==> config.mk <==
export PLATFORM = ihp-sg13g2
export DESIGN_NAME = traffic_phase_scheduler
export DESIGN_NICKNAME = d
export VERILOG_FILES = /design/src/rtl/traffic_pkg.sv /design/src/rtl/phase_timer.sv /design/src/rtl/traffic_phase_scheduler.sv
export SDC_FILE = /design/constraint.sdc
export NUM_CORES = 1
export LEC_CHECK = 0
export ABC_CLOCK_PERIOD_IN_PS = 1800
export BUFFER_PORTS_ARGS = -buffer_cell sg13g2_buf_4
export CORE_MARGIN = 18
export CORE_UTILIZATION = 27
export CTS_CLUSTER_DIAMETER = 80
export DETAILED_ROUTE_END_ITERATION = 7
export PLACE_DENSITY = 0.48
export SYNTH_ARGS = -nofsm -noshare
export SYNTH_HDL_FRONTEND = slang
export SYNTH_SLANG_ARGS = --single-unit
export TNS_END_PERCENT = 1
==> constraint.sdc <==
create_clock -name clk -period 1.8 [get_ports clk]
set_input_delay 0.36 -clock clk [delete_from_list [all_inputs] [get_ports clk]]
set_output_delay 0.36 -clock clk [all_outputs]
set_load 0.03 [all_outputs]
==> src/rtl/traffic_pkg.sv <==
// Shared phase encoding, default timing and lamp bundle for the intersection scheduler.
package traffic_pkg;

  typedef enum logic [2:0] {
    A_GO      = 3'd0,
    A_SLOW    = 3'd1,
    CLR_AB    = 3'd2,
    B_GO      = 3'd3,
    B_SLOW    = 3'd4,
    CLR_BA    = 3'd5,
    NIGHT_ON  = 3'd6,
    NIGHT_OFF = 3'd7
  } phase_e;

  localparam int DEF_T_GREEN     = 8;
  localparam int DEF_T_GREEN_MIN = 3;
  localparam int DEF_T_YELLOW    = 2;
  localparam int DEF_T_ALLRED    = 1;
  localparam int DEF_T_WALK      = 4;
  localparam int DEF_CNT_W       = 4;

  typedef struct packed {
    logic green;
    logic yellow;
    logic red;
  } lamp_t;

  function automatic logic isNight(input phase_e p);
    return (p == NIGHT_ON) || (p == NIGHT_OFF);
  endfunction

endpackage

==> src/rtl/phase_timer.sv <==
// Tick-driven down counter; reload takes priority and the count parks at zero.
module phase_timer #(
  parameter int CNT_W = 4
) (
  input  logic             clk_i,
  input  logic             load_i,
  input  logic [CNT_W-1:0] load_val_i,
  input  logic             tick_i,
  output logic             zero_o,
  output logic [CNT_W-1:0] count_o
);

  logic [CNT_W-1:0] count_q;

  always_ff @(posedge clk_i) begin
    if (load_i) begin
      count_q <= load_val_i;
    end else if (tick_i && (count_q != '0)) begin
      count_q <= count_q - 1'b1;
    end
  end

  assign zero_o  = (count_q == '0);
  assign count_o = count_q;

endmodule

==> src/rtl/traffic_phase_scheduler.sv <==
// Two-road phase sequencer: timed day cycle with pedestrian truncation and walk lamps,
// blinking yellow at night. Lamps are a Moore decode of the phase register.
module traffic_phase_scheduler
  import traffic_pkg::*;
#(
  parameter int T_GREEN     = DEF_T_GREEN,
  parameter int T_GREEN_MIN = DEF_T_GREEN_MIN,
  parameter int T_YELLOW    = DEF_T_YELLOW,
  parameter int T_ALLRED    = DEF_T_ALLRED,
  parameter int T_WALK      = DEF_T_WALK,
  parameter int CNT_W       = DEF_CNT_W
) (
  input  logic       clk,
  input  logic       reset,
  input  logic       tick,
  input  logic       modo,
  input  logic       ped_req_a,
  input  logic       ped_req_b,
  output logic       A_green,
  output logic       A_yellow,
  output logic       A_red,
  output logic       B_green,
  output logic       B_yellow,
  output logic       B_red,
  output logic       walk_a,
  output logic       walk_b,
  output logic [2:0] phase
);

  phase_e           state_q, state_d;
  logic             reqA_q, reqA_d, reqB_q, reqB_d;
  logic             walkA_q, walkA_d, walkB_q, walkB_d;
  logic             timerLoad, timerZero;
  logic [CNT_W-1:0] timerLoadVal, timerCount, elapsed;
  logic             expire, minDone, nightNow, enterAGo, enterBGo;
  lamp_t            lampA, lampB;

  function automatic logic [CNT_W-1:0] durMinusOne(input phase_e p);
    case (p)
      A_GO, B_GO:          return CNT_W'(T_GREEN - 1);
      A_SLOW, B_SLOW:      return CNT_W'(T_YELLOW - 1);
      NIGHT_ON, NIGHT_OFF: return '0;
      default:             return CNT_W'(T_ALLRED - 1);
    endcase
  endfunction

  // Every state change reloads the timer, so each phase starts with a fresh duration.
  assign timerLoad    = reset || (state_d != state_q);
  assign timerLoadVal = reset ? CNT_W'(T_ALLRED - 1) : durMinusOne(state_d);

  phase_timer #(.CNT_W(CNT_W)) u_timer (
    .clk_i      (clk),
    .load_i     (timerLoad),
    .load_val_i (timerLoadVal),
    .tick_i     (tick),
    .zero_o     (timerZero),
    .count_o    (timerCount)
  );

  assign expire  = tick && timerZero;
  assign elapsed = CNT_W'(T_GREEN - 1) - timerCount;
  assign minDone = (elapsed >= CNT_W'(T_GREEN_MIN));

  always_comb begin
    state_d = state_q;
    case (state_q)
      A_GO:      if (tick && (modo || timerZero || (reqA_q && minDone))) state_d = A_SLOW;
      A_SLOW:    if (expire) state_d = CLR_AB;
      CLR_AB:    if (expire) state_d = modo ? NIGHT_ON : B_GO;
      B_GO:      if (tick && (modo || timerZero || (reqB_q && minDone))) state_d = B_SLOW;
      B_SLOW:    if (expire) state_d = CLR_BA;
      CLR_BA:    if (expire) state_d = modo ? NIGHT_ON : A_GO;
      NIGHT_ON:  if (tick) state_d = modo ? NIGHT_OFF : CLR_BA;
      NIGHT_OFF: if (tick) state_d = modo ? NIGHT_ON : CLR_BA;
      default:   state_d = CLR_BA;
    endcase
  end

  // A request is served at entry of the opposite green; a press in that same cycle re-arms it.
  assign nightNow = isNight(state_q) || isNight(state_d);
  assign enterAGo = (state_d == A_GO) && (state_q != A_GO);
  assign enterBGo = (state_d == B_GO) && (state_q != B_GO);
  assign reqA_d   = !nightNow && (ped_req_a || (reqA_q && !enterBGo));
  assign reqB_d   = !nightNow && (ped_req_b || (reqB_q && !enterAGo));
  assign walkA_d  = !nightNow && (enterBGo ? reqA_q : walkA_q);
  assign walkB_d  = !nightNow && (enterAGo ? reqB_q : walkB_q);

  always_ff @(posedge clk) begin
    if (reset) begin
      state_q <= CLR_BA;
      reqA_q  <= 1'b0;
      reqB_q  <= 1'b0;
      walkA_q <= 1'b0;
      walkB_q <= 1'b0;
    end else begin
      state_q <= state_d;
      reqA_q  <= reqA_d;
      reqB_q  <= reqB_d;
      walkA_q <= walkA_d;
      walkB_q <= walkB_d;
    end
  end

  always_comb begin
    lampA = '0;
    lampB = '0;
    case (state_q)
      A_GO:           begin lampA.green  = 1'b1; lampB.red    = 1'b1; end
      A_SLOW:         begin lampA.yellow = 1'b1; lampB.red    = 1'b1; end
      B_GO:           begin lampA.red    = 1'b1; lampB.green  = 1'b1; end
      B_SLOW:         begin lampA.red    = 1'b1; lampB.yellow = 1'b1; end
      NIGHT_ON:       begin lampA.yellow = 1'b1; lampB.yellow = 1'b1; end
      NIGHT_OFF:      begin lampA = '0; lampB = '0; end
      default:        begin lampA.red    = 1'b1; lampB.red    = 1'b1; end
    endcase
  end

  assign A_green  = lampA.green;
  assign A_yellow = lampA.yellow;
  assign A_red    = lampA.red;
  assign B_green  = lampB.green;
  assign B_yellow = lampB.yellow;
  assign B_red    = lampB.red;
  // Walk for road A runs during B's green (A is red), timed from B_GO entry.
  assign walk_a   = walkA_q && (state_q == B_GO) && (elapsed < CNT_W'(T_WALK));
  assign walk_b   = walkB_q && (state_q == A_GO) && (elapsed < CNT_W'(T_WALK));
  assign phase    = state_q;

endmodule

==> ihp-sg13g2_excerpts/config.mk <==
# From ihp-sg13g2/config.mk (excerpt)
# The design's config.mk overrides what is set with ?=.
export DONT_USE_CELLS += \
sg13g2_lgcp_1 \
sg13g2_sighold \
sg13g2_slgcp_1 \
sg13g2_dfrbp_2
export IO_PLACER_V ?= Metal2
export IO_PLACER_H ?= Metal3
export CORE_MARGIN ?= 17.5
export PLACE_DENSITY ?= 0.65
export MIN_ROUTING_LAYER    ?= Metal2
export MAX_ROUTING_LAYER    ?= Metal5
==> ihp-sg13g2_excerpts/tech.lef <==
# From ihp-sg13g2/lef/sg13g2_tech.lef (excerpt)
LAYER Metal2
  TYPE ROUTING ;
  DIRECTION VERTICAL ;
  PITCH 0.48 ;
  WIDTH 0.20 ;
END Metal2
LAYER Metal3
  TYPE ROUTING ;
  DIRECTION HORIZONTAL ;
  PITCH 0.42 ;
  WIDTH 0.20 ;
END Metal3
LAYER Metal4
  TYPE ROUTING ;
  DIRECTION VERTICAL ;
  PITCH 0.48 ;
  WIDTH 0.20 ;
END Metal4
LAYER Metal5
  TYPE ROUTING ;
  DIRECTION HORIZONTAL ;
  PITCH 0.42 ;
  WIDTH 0.20 ;
END Metal5
# From ihp-sg13g2/lef/sg13g2_stdcell.lef (excerpt)
SITE CoreSite
  CLASS CORE ;
  SIZE 0.48 BY 3.78 ;
END CoreSite
==> ihp-sg13g2_excerpts/setRC.tcl <==
# From ihp-sg13g2/setRC.tcl (excerpt)
# kohm/um and pF/um, for estimates until the routed wires are extracted.
set_layer_rc -layer Metal2 -resistance 2.53519E-03 -capacitance 1.69121E-04
set_layer_rc -layer Metal3 -resistance 1.54329E-03 -capacitance 1.82832E-04
set_layer_rc -layer Metal4 -resistance 6.31424E-04 -capacitance 1.66454E-04
set_layer_rc -layer Metal5 -resistance 6.84051E-04 -capacitance 8.57431E-05
set_wire_rc -signal -resistance 2.07259E-03 -capacitance 1.73072E-04
set_wire_rc -clock -resistance 2.48603E-03 -capacitance 1.44812E-04
==> ihp-sg13g2_excerpts/cells.lib <==
/* Excerpt of the cell library that the flow read, with its values unchanged. It holds, for a
   selection of cell families, the type with the most instances after synthesis of the first run. It
   also covers part of the worst setup path after layout of the first run. Some of that path's arcs
   have their delay table, with only the index points near the path's slews and loads. Of an arc's
   conditions, only those that set its delay on the path are kept. Further tables are examples, with
   their first few index points only. Everything else is left out. */
/* ihp-sg13g2/lib/sg13g2_stdcell_typ_1p20V_25C.lib */
library (sg13g2_stdcell_typ_1p20V_25C) {
  delay_model : table_lookup;
  capacitive_load_unit (1,pf);
  leakage_power_unit : "1pW";
  time_unit : "1ns";
  voltage_unit : "1V";
  input_threshold_pct_fall : 50;
  input_threshold_pct_rise : 50;
  nom_temperature : 25;
  nom_voltage : 1.2;
  output_threshold_pct_fall : 50;
  output_threshold_pct_rise : 50;
  slew_lower_threshold_pct_fall : 20;
  slew_lower_threshold_pct_rise : 20;
  slew_upper_threshold_pct_fall : 80;
  slew_upper_threshold_pct_rise : 80;
  operating_conditions (sg13g2_stdcell_typ_1p20V_25C) {
    process : 1;
    temperature : 25;
    voltage : 1.2;
  }
  lu_table_template (TIMING_DELAY_7x7ds1) {
    variable_1 : input_net_transition;
    variable_2 : total_output_net_capacitance;
  }
  power_lut_template (passive_POWER_7x1ds1) {
    variable_1 : input_transition_time;
  }
  cell (sg13g2_a21oi_1) {
    area : 9.072;
    cell_leakage_power : 114.477;
    pin (Y) {
      direction : "output";
      function : "!((A1*A2)+B1)";
    }
    pin (A1) {
      direction : "input";
      capacitance : 0.00301392;
      rise_capacitance : 0.00298592;
      fall_capacitance : 0.00304192;
    }
    pin (A2) {
      direction : "input";
      capacitance : 0.00304949;
      rise_capacitance : 0.00309582;
      fall_capacitance : 0.00300316;
    }
    pin (B1) {
      direction : "input";
      capacitance : 0.00287829;
      rise_capacitance : 0.0029488;
      fall_capacitance : 0.00280779;
    }
  }
  cell (sg13g2_a221oi_1) {
    area : 14.5152;
    pin (Y) {
      direction : "output";
      function : "!((A1*A2)+(B1*B2)+C1)";
      timing () {
        related_pin : "C1";
        timing_sense : negative_unate;
        timing_type : combinational;
        when : "(!A1 * !A2 * B1 * !B2)";
        cell_rise (TIMING_DELAY_7x7ds1) {
          index_1 ("0.0186, 0.0966, 0.174");
          index_2 ("0.001, 0.0234, 0.039");
          values ( \
            "0.0608354, 0.227885, 0.341697", \
            "0.0892334, 0.26018, 0.37449", \
            "0.109292, 0.292247, 0.406441" \
          );
        }
      }
    }
    pin (A1) {
      direction : "input";
      capacitance : 0.00296655;
      rise_capacitance : 0.00294125;
      fall_capacitance : 0.00299185;
    }
    pin (A2) {
      direction : "input";
      capacitance : 0.00300247;
      rise_capacitance : 0.00305076;
      fall_capacitance : 0.00295419;
    }
    pin (B1) {
      direction : "input";
      capacitance : 0.00292453;
      rise_capacitance : 0.00291621;
      fall_capacitance : 0.00293285;
    }
    pin (B2) {
      direction : "input";
      capacitance : 0.00302059;
      rise_capacitance : 0.00308525;
      fall_capacitance : 0.00295594;
    }
    pin (C1) {
      direction : "input";
      capacitance : 0.0028559;
      rise_capacitance : 0.00293337;
      fall_capacitance : 0.00277843;
    }
  }
  cell (sg13g2_and2_2) {
    area : 10.8864;
    pin (X) {
      direction : "output";
      function : "(A*B)";
      timing () {
        related_pin : "B";
        timing_sense : positive_unate;
        timing_type : combinational;
        cell_rise (TIMING_DELAY_7x7ds1) {
          index_1 ("0.0966, 0.174, 0.3294");
          index_2 ("0.001, 0.0468, 0.078");
          values ( \
            "0.119986, 0.198528, 0.24261", \
            "0.144608, 0.224905, 0.269037", \
            "0.181627, 0.265615, 0.309697" \
          );
        }
      }
    }
    pin (A) {
      direction : "input";
      capacitance : 0.00253864;
      rise_capacitance : 0.00254264;
      fall_capacitance : 0.00253463;
    }
    pin (B) {
      direction : "input";
      capacitance : 0.00255322;
      rise_capacitance : 0.00261141;
      fall_capacitance : 0.00249503;
    }
  }
  cell (sg13g2_dfrbpq_1) {
    area : 48.9888;
    cell_leakage_power : 510.516;
    pin (Q) {
      direction : "output";
      function : "IQ";
      timing () {
        related_pin : "CLK";
        timing_sense : non_unate;
        timing_type : rising_edge;
        cell_fall (TIMING_DELAY_7x7ds1) {
          index_1 ("0.0186, 0.0966");
          index_2 ("0.0234, 0.039, 0.0648");
          values ( \
            "0.209118, 0.243731, 0.300859", \
            "0.246853, 0.281603, 0.338701" \
          );
        }
      }
    }
    pin (CLK) {
      direction : "input";
      capacitance : 0.00276968;
      rise_capacitance : 0.00296935;
      fall_capacitance : 0.00253673;
      internal_power () {
        rise_power (passive_POWER_7x1ds1) {
          index_1 ("0.0186, 0.0966");
          values ( \
            "0.0110468, 0.0106605" \
          );
        }
      }
    }
    pin (D) {
      direction : "input";
      capacitance : 0.00141962;
      rise_capacitance : 0.00140953;
      fall_capacitance : 0.00142972;
    }
    pin (RESET_B) {
      direction : "input";
      capacitance : 0.00508666;
      rise_capacitance : 0.00509659;
      fall_capacitance : 0.00507838;
    }
    ff (IQ,IQN) {
      clear : "RESET_B'";
      clocked_on : "CLK";
      next_state : "D";
    }
  }
  cell (sg13g2_mux2_2) {
    area : 19.9584;
    pin (X) {
      direction : "output";
      function : "(!S*A0)+(S*A1)";
      timing () {
        related_pin : "S";
        timing_sense : negative_unate;
        timing_type : combinational;
        when : "(A0 * !A1)";
        cell_fall (TIMING_DELAY_7x7ds1) {
          index_1 ("0.0186, 0.0966");
          index_2 ("0.001, 0.0468, 0.078");
          values ( \
            "0.15996, 0.238554, 0.27659", \
            "0.193317, 0.272163, 0.310003" \
          );
        }
      }
    }
    pin (A0) {
      direction : "input";
      capacitance : 0.00277208;
      rise_capacitance : 0.00281155;
      fall_capacitance : 0.0027326;
    }
    pin (A1) {
      direction : "input";
      capacitance : 0.00287527;
      rise_capacitance : 0.00291488;
      fall_capacitance : 0.00283566;
    }
    pin (S) {
      direction : "input";
      capacitance : 0.00504218;
      rise_capacitance : 0.0050886;
      fall_capacitance : 0.00499575;
    }
  }
  cell (sg13g2_nor2_1) {
    area : 7.2576;
    cell_leakage_power : 82.9235;
    pin (Y) {
      direction : "output";
      function : "!(A+B)";
    }
    pin (A) {
      direction : "input";
      capacitance : 0.00304068;
      rise_capacitance : 0.00301218;
      fall_capacitance : 0.00306918;
    }
    pin (B) {
      direction : "input";
      capacitance : 0.00291906;
      rise_capacitance : 0.00299277;
      fall_capacitance : 0.00284534;
    }
  }
  cell (sg13g2_nor2b_1) {
    area : 9.072;
    pin (Y) {
      direction : "output";
      function : "!(A+!B_N)";
      timing () {
        related_pin : "B_N";
        timing_sense : positive_unate;
        timing_type : combinational;
        cell_rise (TIMING_DELAY_7x7ds1) {
          index_1 ("0.0966, 0.174, 0.3294");
          index_2 ("0.001, 0.0234");
          values ( \
            "0.105429, 0.236985", \
            "0.126989, 0.258726", \
            "0.15766, 0.290193" \
          );
        }
      }
    }
    pin (A) {
      direction : "input";
      capacitance : 0.00292348;
      rise_capacitance : 0.00299738;
      fall_capacitance : 0.00284958;
    }
    pin (B_N) {
      direction : "input";
      capacitance : 0.00226593;
      rise_capacitance : 0.00229613;
      fall_capacitance : 0.00223574;
    }
  }
  cell (sg13g2_nor3_1) {
    area : 9.072;
    pin (Y) {
      direction : "output";
      function : "!(A+B+C)";
      timing () {
        related_pin : "B";
        timing_sense : negative_unate;
        timing_type : combinational;
        cell_fall (TIMING_DELAY_7x7ds1) {
          index_1 ("0.0186, 0.0966, 0.174");
          index_2 ("0.001, 0.0234, 0.039");
          values ( \
            "0.0273602, 0.0768107, 0.110157", \
            "0.0555303, 0.123415, 0.159222", \
            "0.071386, 0.158705, 0.200644" \
          );
        }
      }
    }
    pin (A) {
      direction : "input";
      capacitance : 0.00301098;
      rise_capacitance : 0.00297013;
      fall_capacitance : 0.00305182;
    }
    pin (B) {
      direction : "input";
      capacitance : 0.00302226;
      rise_capacitance : 0.00301265;
      fall_capacitance : 0.00303188;
    }
    pin (C) {
      direction : "input";
      capacitance : 0.00289876;
      rise_capacitance : 0.00297618;
      fall_capacitance : 0.00282134;
    }
  }
  cell (sg13g2_nor4_2) {
    area : 21.7728;
    pin (Y) {
      direction : "output";
      function : "!(A+B+C+D)";
      timing () {
        related_pin : "C";
        timing_sense : negative_unate;
        timing_type : combinational;
        cell_rise (TIMING_DELAY_7x7ds1) {
          index_1 ("0.0966, 0.174");
          index_2 ("0.001, 0.0468, 0.078");
          values ( \
            "0.115165, 0.392629, 0.577629", \
            "0.13108, 0.416917, 0.602156" \
          );
        }
      }
    }
    pin (A) {
      direction : "input";
      capacitance : 0.00575888;
      rise_capacitance : 0.00569235;
      fall_capacitance : 0.0058254;
    }
    pin (B) {
      direction : "input";
      capacitance : 0.00571716;
      rise_capacitance : 0.00569981;
      fall_capacitance : 0.0057345;
    }
    pin (C) {
      direction : "input";
      capacitance : 0.00567206;
      rise_capacitance : 0.00570015;
      fall_capacitance : 0.00564397;
    }
    pin (D) {
      direction : "input";
      capacitance : 0.00553397;
      rise_capacitance : 0.00571868;
      fall_capacitance : 0.00534926;
    }
  }
}
# --- Cells and area after synthesis of the first run, for the excerpt's cell types ---
synth_cells_by_type:
  columns: ["cell_type", "count", "area_um2"]
  rows:
  - ["a21oi_1", 14, 127.0]
  - ["nor2_1", 14, 101.6]
  - ["dfrbpq_1", 11, 538.9]
  - ["nor3_1", 7, 63.5]
  - ["nor2b_1", 6, 54.4]
  - ["a221oi_1", 3, 43.5]
  - ["nor4_2", 1, 21.8]
  - ["mux2_2", 1, 20.0]
  - ["and2_2", 1, 10.9]
  - ["types not in the excerpt (18)", 57, 546.1]
  - ["all cells", 115, 1527.7]

# --- Worst setup path after layout of the first run, arc by arc ---
# Extracted parasitics: loads include the wires, and delays are computed at the effective capacitance, not at the whole load.
layout_path_start:
  path_kind: "reg2reg"
  launch_clk_at_ns: 0.1694
layout_path_arcs:
  columns: ["cell_type", "arc", "edges", "input_wire_delay_ns", "in_slew_ns", "fanout", "output_load_pF", "arc_delay_ns", "t_out_ns"]
  rows:
  - ["dfrbpq_1", "CLK to Q", "rise to fall", 0.0000, 0.0438, 8, 0.0381, 0.2535, 0.4229]
  - ["nor4_2", "C to Y", "fall to rise", 0.0008, 0.1218, 4, 0.0175, 0.2212, 0.6448]
  - ["and2_2", "B to X", "rise to rise", 0.0002, 0.2047, 4, 0.0167, 0.1797, 0.8247]
  - ["nor3_1", "B to Y", "rise to fall", 0.0001, 0.0540, 1, 0.0054, 0.0514, 0.8762]
  - ["a221oi_1", "C1 to Y", "fall to rise", 0.0001, 0.0422, 3, 0.0149, 0.1736, 1.0498]
  - ["nor2b_1", "B_N to Y", "rise to rise", 0.0002, 0.2456, 1, 0.0062, 0.1716, 1.2215]
  - ["mux2_2", "S to X", "rise to fall", 0.0000, 0.0746, 4, 0.0264, 0.2273, 1.4489]
  - ["mux2_1", "S to X", "fall to rise", 0.0004, 0.0722, 1, 0.0037, 0.1468, 1.5960]
layout_capture:
  arrival_ns: 1.5960
  t_required_ns: 1.8540
  setup_slack_ns: 0.2580

==> results.toml, run 1 <==
[pwr]
p_sw_mw = 0.457
fin_total_pwr_mw = 1.21
p_seq_frac = 0.391
power.internal_mw = 0.753
power_leakage_nw = 227
ir_worst_vdd_v = 0.00392
sw_frac_of_total = 0.378
power_density_nw_per_um2 = 638
p_clk_frac = 0.097
p_comb_frac = 0.512

[floorplan]
ioPinCount = 17
rows = 19
tapCellCount = 0
fp.dieH_um = 111
die_w_um = 111
die-area_um2 = 12400
core_um2 = 5380
start_util = 0.284

[synth]
yosysWarnings = 1
ys_ff_latch = 11
synthCells = 115
avgSynthCellArea_um2 = 13.3
ys_seq_area_frac = 0.353
ys_types = 27
netlist_area_um2 = 1530

[setup_path]
cp-end-kind = "flop"
required_ns = 1.85
r2r_setup_slack_ns = 0.26
critPathLaunch = "u_timer.count_o[2]"
r2r_start = "u_timer.count_o[2]"
crit_path_end = "u_timer.count_o[1]"
max_stage_delay_ns = 0.25
ff2ff_path_depth = 7
cp_slowest_cell = "dfrbpq_1"
startpoint_type = "flop"
crit_fanout = 8
path_cells = "nor4_2 > and2_2 > nor3_1 > a221oi_1 > nor2b_1 > mux2_2 > mux2_1"
cp.arrival_ns = 1.60
reg2reg_to = "u_timer.count_o[1]"
worstSetupPathType = "reg2reg"

[clock_network]
cts_tree = "done"
hold_buffers = 0
clock_sink_count = 11
cts.reportedPaths.clkPinSlew_ns = 0.04
htree_levels = 1
clk_latency_ns = 0.17
clock_path_buffers = 2
cts_buffers = 3
cts_resized = 0
root_buffer = "buf_4"
post-cts-setup-buffers = 0

[final_layout]
nets = 154
num_antenna_cells = 0
drive_gt1_frac = 0.163
syn2layout_area_growth_pct = 24.2
fin_area_um2 = 1900
fin_cells = 147
final_common_cell = "buf_4"
utilization = 0.353
final_cell_mix = "19 x buf_4, 14 x nor2_1, 14 x a21oi_1"

[placed_design]
pre_cts_ws_ns = 0.282
place_area_um2 = 1850
detailed_place_hpwl_mm = 2.64
gp_congestion = 0.485
place_inst = 143
port_buffers = 16

[sta]
setup_viol = 0
skew_ns = 0.000980
relSlewSlack = 0.902
rsz0062_at_grt = "no"
fin_crit_sh = 0.857
hold_slack_ns = 0.296
worstMarginPinSlew_ns = 0.246
fmax_ghz = 0.649
tns_ns = 0
period_needed_ns = 1.54
hold_viol = 0
maxSlewViolCount = 0
setup_ws_ns = 0.258
drv_fanout = 0

[detailed_routing]
wl_per_cell_um = 21.9
dr.pass1.iters = 4
wl_metal3_mm = 1.48
vias = 885
wl_metal2_mm = 1.66
ant_nets = 0
drc = 0
drt_iter0_drc = 51
wl_metal4_um = 73
routed_wl_mm = 3.21
vias_per_cell = 6.02

[grt]
antenna_found_initial = 0
grt_first_pass_wirelength_mm = 5.39
track_usage = 0.0387
overflow = 0
grt_pass1_vias = 919
grt_max_degree = 9

[run]
cap_violations = 0

[worst_hold_path]
hp-class = "reg2reg"

[run_status]
status = "completed"
[how the worst min path moves through the flow]
stage,to,startpoint,depth (start not counted),slack [ns]
6_report,walkB_q,walkB_q,2,0.30
3_3_place_gp,walkB_q,walkB_q,2,0.29
2_1_floorplan,walkB_q,walkB_q,2,0.27
4_1_cts,walkB_q,walkB_q,2,0.30
5_1_grt,walkB_q,walkB_q,2,0.32
3_5_place_dp,walkB_q,walkB_q,2,0.29
[power groups by stage]
stage	combinational (mW)	sequential, mW	clock (mW)
6_report	0.620	0.473	0.117
3_5_place_dp	0.619	0.479	0
4_1_cts	0.622	0.475	0.124
2_1_floorplan	0.408	0.486	0
3_3_place_gp	0.623	0.475	0
5_1_grt	0.688	0.483	0.133
[critical path, delay by kind of cell, from the launching register on]
kind,cells,cell delay (ns)
simple gates,4,0.62
mux,2,0.38
flops,1,0.25
compound gates,1,0.17
[routing by layer]
| layer | vias up | share of wire | GRT usage |
|---|---|---|---|
| Metal1 | 468 | - | - |
| Metal2 | 400 | 0.52 | 0.100 |
| Metal3 | 17 | 0.46 | 0.0593 |
| Metal4 | 0 | 0.023 | 0.000781 |
| Metal5 | - | 0 | 0 |
[cell usage after synthesis]
library cell  instances  area, um^2
a221oi_1              3        43.5
nor2b_1               6        54.4
a21o_1                2        25.4
or4_1                 1        14.5
mux2_2                1        20.0
nand3_1               4        36.3
and2_2                1        10.9
a21oi_1              14         127
or2_1                 2        18.1
nand4_1               2        21.8
buf_1                 3        21.8
dfrbpq_1             11         539
nor3_1                7        63.5
nand2b_1              6        54.4
mux2_1                4        72.6
and2_1                1        9.07
and3_1                2        25.4
xor2_1                1        14.5
o21ai_1              10        90.7
tiehi                 1        7.26
nor4_1                1        10.9
nor2_1               14         102
nor4_2                1        21.8
nand2_1               9        65.3
and4_1                1        14.5
inv_1                 6        32.7
nand2_2               1        10.9
[layout make-up]
| type | instances | area [um^2] |
|---|---|---|
| flip-flops and latches | 11 | 539 |
| tie cells | 11 | 79.8 |
| multi-input cells | 94 | 927 |
| clock inverters | 1 | 5.44 |
| clock buffers | 3 | 43.5 |
| inverters | 6 | 32.7 |
| fillers | 353 | 3480 |
| repair buffers | 21 | 270 |
[flip-flops by register name, summed over array words and instances (netlist names)]
name             count
phase                3
reqA_q               1
reqB_q               1
u_timer.count_o      4
walkA_q              1
walkB_q              1
[cells by family (layout without fill, tap and decap cells)]
kind of cell,Yosys count,after routing,share of synthesized area
AO/OA/AOI/OAI,29,29,0.188
multiplexers,5,5,0.0606
other,1,11,0.00475
buffers and inverters,9,31,0.0356
flip-flops,11,11,0.353
AND/OR/NAND/NOR,59,59,0.349
XOR/XNOR,1,1,0.00950
Note: power is estimated with default switching activity, not from simulation.
==> inputs of run 2 (changes only) <==
ABC_AREA = 1   (was default)
==> run 2 against run 1 <==
  * Utilization shrank 1.7 points
  * Die area up 2.6%
  * Register-to-register slack got worse by 0.07 ns
  * Critical path depth is 8 higher
  * Cell area is 2.1% higher
  * Clock power increased by 6%
  * Area after synthesis increased by 3.8%
  * Clock skew increased by 0.0036 ns
  * Combinational power decreased by 16%
  * Sequential share of layout area decreased by 0.58 points
==> results.toml, run 2 <==
[setup_path]
startpoint_type = "flop"
reg2reg_to = "u_timer.count_o[1]"
crit_fanout = 5
r2r_start = "u_timer.count_o[0]"
ff2ff_path_depth = 15
worstSetupPathType = "reg2reg"
required_ns = 1.86
cp-end-kind = "flop"
cp.arrival_ns = 1.67
r2r_setup_slack_ns = 0.19

[sta]
tns_ns = 0
setup_viol = 0
rsz0062_at_grt = "no"
period_needed_ns = 1.61
drv_fanout = 0
fmax_ghz = 0.622
hold_viol = 0
maxSlewViolCount = 0
fin_crit_sh = 0.893
worstMarginPinSlew_ns = 0.264
relSlewSlack = 0.895
skew_ns = 0.00454
setup_ws_ns = 0.193

[worst_hold_path]
hold_path_depth = 2
min_to = "u_timer.count_o[3]"
worstHoldStart = "u_timer.count_o[3]"
hp-class = "reg2reg"

[clock_network]
cts_tree = "done"
root_buffer = "buf_4"
htree_levels = 1
clk_latency_ns = 0.17
post-cts-setup-buffers = 0
cts_resized = 0
cts.reportedPaths.clkPinSlew_ns = 0.04
clock_sink_count = 11
cts_buffers = 3
clock_path_buffers = 2
hold_buffers = 0

[pwr]
p_seq_frac = 0.399
power_density_nw_per_um2 = 556
p_sw_mw = 0.412
p_comb_frac = 0.486
power.internal_mw = 0.664
p_clk_frac = 0.115
sw_frac_of_total = 0.383
ir_worst_vdd_v = 0.00302
power_leakage_nw = 245

[run]
cap_violations = 0

[synth]
synth_ff_type = "dfrbpq_1"
avgSynthCellArea_um2 = 11.6
synth_common_cells = "30 x nand2_1, 25 x nor2_1, 18 x inv_1"
synthCells = 137
synth_most_common_cell = "nand2_1"
ys_ff_latch = 11
synth_top_cell_area_share = 0.340
ys_seq_area_frac = 0.340
ys_types = 19
netlist_area_um2 = 1590
yosysWarnings = 1
yosysTopAreaCell = "dfrbpq_1"
ys_top_cells_by_area = "dfrbpq_1 34%, nand2_1 14%, nor2_1 11%"

[floorplan]
fp.dieH_um = 113
tapCellCount = 0
die-area_um2 = 12700
die_w_um = 113
core_um2 = 5770
ioPinCount = 17
rows = 20
start_util = 0.275

[final_layout]
final_common_cell = "nand2_1"
syn2layout_area_growth_pct = 22.2
largest_register_ffs = 4
drive_gt1_frac = 0.189
n_fill_cell = 404
nets = 176
num_antenna_cells = 0
final_cell_mix = "30 x nand2_1, 25 x nor2_1, 19 x inv_1, 19 x buf_4"

[grt]
grt_pass1_vias = 901
grt_max_degree = 8
grt_first_pass_wirelength_mm = 5.11
overflow = 0
track_usage = 0.0361
antenna_found_initial = 0

[run_status]
status = "completed"

[detailed_routing]
vias = 886
wl_metal4_um = 15
top_layer = "Metal4"
drt_iter0_drc = 51
drc = 0
vias_per_cell = 5.24
wl_per_cell_um = 18.3
ant_nets = 0
routed_wl_mm = 3.09
dr.pass1.iters = 4
wl_metal2_mm = 1.63
wl_metal3_mm = 1.45

[placed_design]
gp_congestion = 0.459
port_buffers = 16
pre_cts_ws_ns = 0.114
detailed_place_hpwl_mm = 2.59
==> run 2: cell count changes in the layout (fill, tap and decap cells not counted), moves of 6 or more <==
cell      delta
nand2_1     +21
inv_1       +12
a21oi_1      -8
nand2b_1     -6
nor2_1      +11
==> run 2: cells by family after synthesis <==
logic type | after synthesis | synth area share
xor gates and xnor gates | 4 | 0.0366
AOI/OAI and AO/OA | 14 | 0.0801
buffers and inverters | 20 | 0.0812
DFF | 11 | 0.340
other | 1 | 0.00458
and+or+nand+nor | 87 | 0.458
==> run 2: routing by layer <==
layer | track usage | vias up
Metal5 | 0 | -
Metal4 | 0 | 0
Metal2 | 0.0901 | 392
Metal1 | - | 490
Metal3 | 0.0581 | 4
==> run 2: cell type report <==
class	instances	area, um^2	area share
multi-input cells	105	911	0.470
tie cells	11	79.8	0.0412
inverters	19	105	0.0543
clock inverters	1	5.44	0.00281
repair buffers	19	254	0.131
clock buffers	3	43.5	0.0225
flip-flops and latches	11	539	0.278
==> run 2: worst max-delay path, stage by stage, from the launching register on <==
cell      delay (ns)
dfrbpq_1        0.22
nor2_2          0.11
nand3_1         0.21
nand2_1         0.09
nor2_1          0.06
nor2b_2         0.08
nor2b_2         0.05
inv_1           0.04
nand2_2         0.08
xnor2_1         0.12
nor2_2          0.10
nand2_2         0.12
nor2b_2         0.09
inv_2           0.04
nand2_1         0.04
nand2_1         0.05
==> run 2: power groups by stage <==
stage	Sequential [mW]	Combinational (mW)	Clock [mW]
floorplan	0.448	0.359	0
global placement	0.435	0.524	0
detailed placement	0.435	0.523	0
CTS	0.430	0.526	0.131
global route	0.434	0.582	0.135
finish	0.430	0.523	0.124
==> run 2: through the flow <==
stage,power (mW),hold WS [ns],utilization,cell area (um^2),std cells
after floorplan,0.808,0.261,-,1660,147
after CTS,1.09,0.297,0.336,1940,169
after detailed placement,0.958,0.284,0.327,1890,165
final,1.08,0.292,0.336,1940,169
after global routing,1.15,0.313,0.336,1940,169
after global placement,0.958,0.284,0.327,1890,165
==> run 2: worst max path at each step <==
stage	startpoint	endpoint	depth (start not counted)
2_1_floorplan	phase[0]	u_timer.count_o[1]	12
3_3_place_gp	tick	u_timer.count_o[2]	15
3_5_place_dp	tick	u_timer.count_o[2]	15
4_1_cts	u_timer.count_o[0]	u_timer.count_o[2]	15
5_1_grt	u_timer.count_o[0]	u_timer.count_o[2]	15
6_report	u_timer.count_o[0]	u_timer.count_o[1]	15
==> inputs of run 3 (changes only) <==
BUFFER_PORTS_ARGS = default   (was -buffer_cell sg13g2_buf_4)
DONT_BUFFER_PORTS = 1   (was default)
PLACE_DENSITY = 0.44   (was 0.48)
SLEW_MARGIN = 20   (was default)
==> run 3 against run 2 <==
  * Clock skew decreased by 0.0021 ns
  * Critical path depth decreased by 9
  * Fmax increased by 3.4%
  * Highest routed layer unchanged
  * Via count decreased by 8.6%
==> results.toml, run 3 (same netlist as run 2, synthesis figures left out) <==
[floorplan]
core_um2 = 5770
rows = 20
ioPinCount = 17
fp.dieH_um = 113
die_w_um = 113
tapCellCount = 0
die-area_um2 = 12700
start_util = 0.275

[setup_path]
worstSetupPathType = "reg2out"
cp_slowest_cell = "dfrbpq_1"
cp-end-kind = "output pin"
path_cells = "inv_1 > nor3_1 > buf_1 > nand2_1 > nor2_1 > buf_2"
startpoint_type = "flop"
cp.arrival_ns = 1.19
max_stage_delay_ns = 0.25
required_ns = 1.44
crit_fanout = 7

[detailed_routing]
ant_nets = 0
vias_per_cell = 5.16
drc = 0
vias = 810
wl_per_cell_um = 19.5
drt_iter0_drc = 55
dr.pass1.iters = 3
routed_wl_mm = 3.06

[placed_design]
gp_congestion = 0.491
port_buffers = 0
pre_cts_ws_ns = 0.236
place_inst = 153
detailed_place_hpwl_mm = 2.63
place_area_um2 = 1690

[pwr]
fin_total_pwr_mw = 1.01
ir_worst_vdd_v = 0.00374
power_density_nw_per_um2 = 580
power_leakage_nw = 252

[grt]
grt_first_pass_wirelength_mm = 4.93
track_usage = 0.0359
grt_pass1_vias = 848
grt_max_degree = 8
overflow = 0
antenna_found_initial = 0

[final_layout]
fin_area_um2 = 1740
num_antenna_cells = 0
n_fill_cell = 417
fin_cells = 157
register_area_um2 = 539
final_cell_mix = "30 x nand2_1, 25 x nor2_1, 19 x inv_1"
nets = 164
final_common_cell = "nand2_1"
largest_register_ffs = 4
multi_input_area_um2 = 911
utilization = 0.301
syn2layout_area_growth_pct = 9.61
drive_gt1_frac = 0.115

[clock_network]
cts_buffers = 3
cts_tree = "done"
post-cts-setup-buffers = 0
root_buffer = "buf_4"
clk_latency_ns = 0.17
clock_path_buffers = 2
hold_buffers = 0
clock_sink_count = 11
cts_resized = 0
cts.reportedPaths.clkPinSlew_ns = 0.05
htree_levels = 1

[sta]
rsz0062_at_grt = "no"
relSlewSlack = 0.860
hold_slack_ns = 0.238
period_needed_ns = 1.55
drv_fanout = 0
hold_viol = 0
tns_ns = 0
fmax_ghz = 0.643
setup_viol = 0
fin_crit_sh = 0.864
maxSlewViolCount = 0
setup_ws_ns = 0.246
worstMarginPinSlew_ns = 0.351
skew_ns = 0.00240

[run_status]
status = "completed"

[run]
cap_violations = 0

[worst_hold_path]
hp-class = "in2reg"
-- run 3: cell type report --
type                    instances  share of cell area
multi-input cells             105               0.524
flip-flops and latches         11               0.310
inverters                      19              0.0605
tie cells                      11              0.0459
repair buffers                  7              0.0313
clock buffers                   3              0.0251
clock inverters                 1             0.00313
-- run 3: path summary, 6_finish.rpt --
kind | endpoint | cells past startpoint | start | slack, ns
setup reg to reg | u_timer.count_o[2] | 13 | u_timer.count_o[0] | 0.26
hold reg to reg | u_timer.count_o[3] | 2 | u_timer.count_o[3] | 0.29
setup / recovery | walk_a | 6 | phase[0] | 0.25
hold / removal | phase[1] | 1 | reset | 0.24
-- run 3: worst max-delay path, delay by kind of cell, from the launching register on --
| kind | cells | cell delay (ns) |
|---|---|---|
| AND/OR/NAND/NOR | 3 | 0.34 |
| buffers and inverters | 3 | 0.44 |
| flip-flops | 1 | 0.25 |
-- run 3: layer usage --
layer	global-route usage	up-vias	wire, um
Metal3	0.0604	2	1510
Metal2	0.0863	347	1530
Metal1	-	461	-
Metal5	0	-	0
Metal4	0	0	12
-- run 3: report_power, final --
part / total, mW / internal [mW] / switching [mW]
Clock: 0.120 / 0.0630 / 0.0567
Combinational: 0.456 / 0.150 / 0.306
Sequential: 0.433 / 0.400 / 0.0322
Total: 1.01 / 0.613 / 0.395
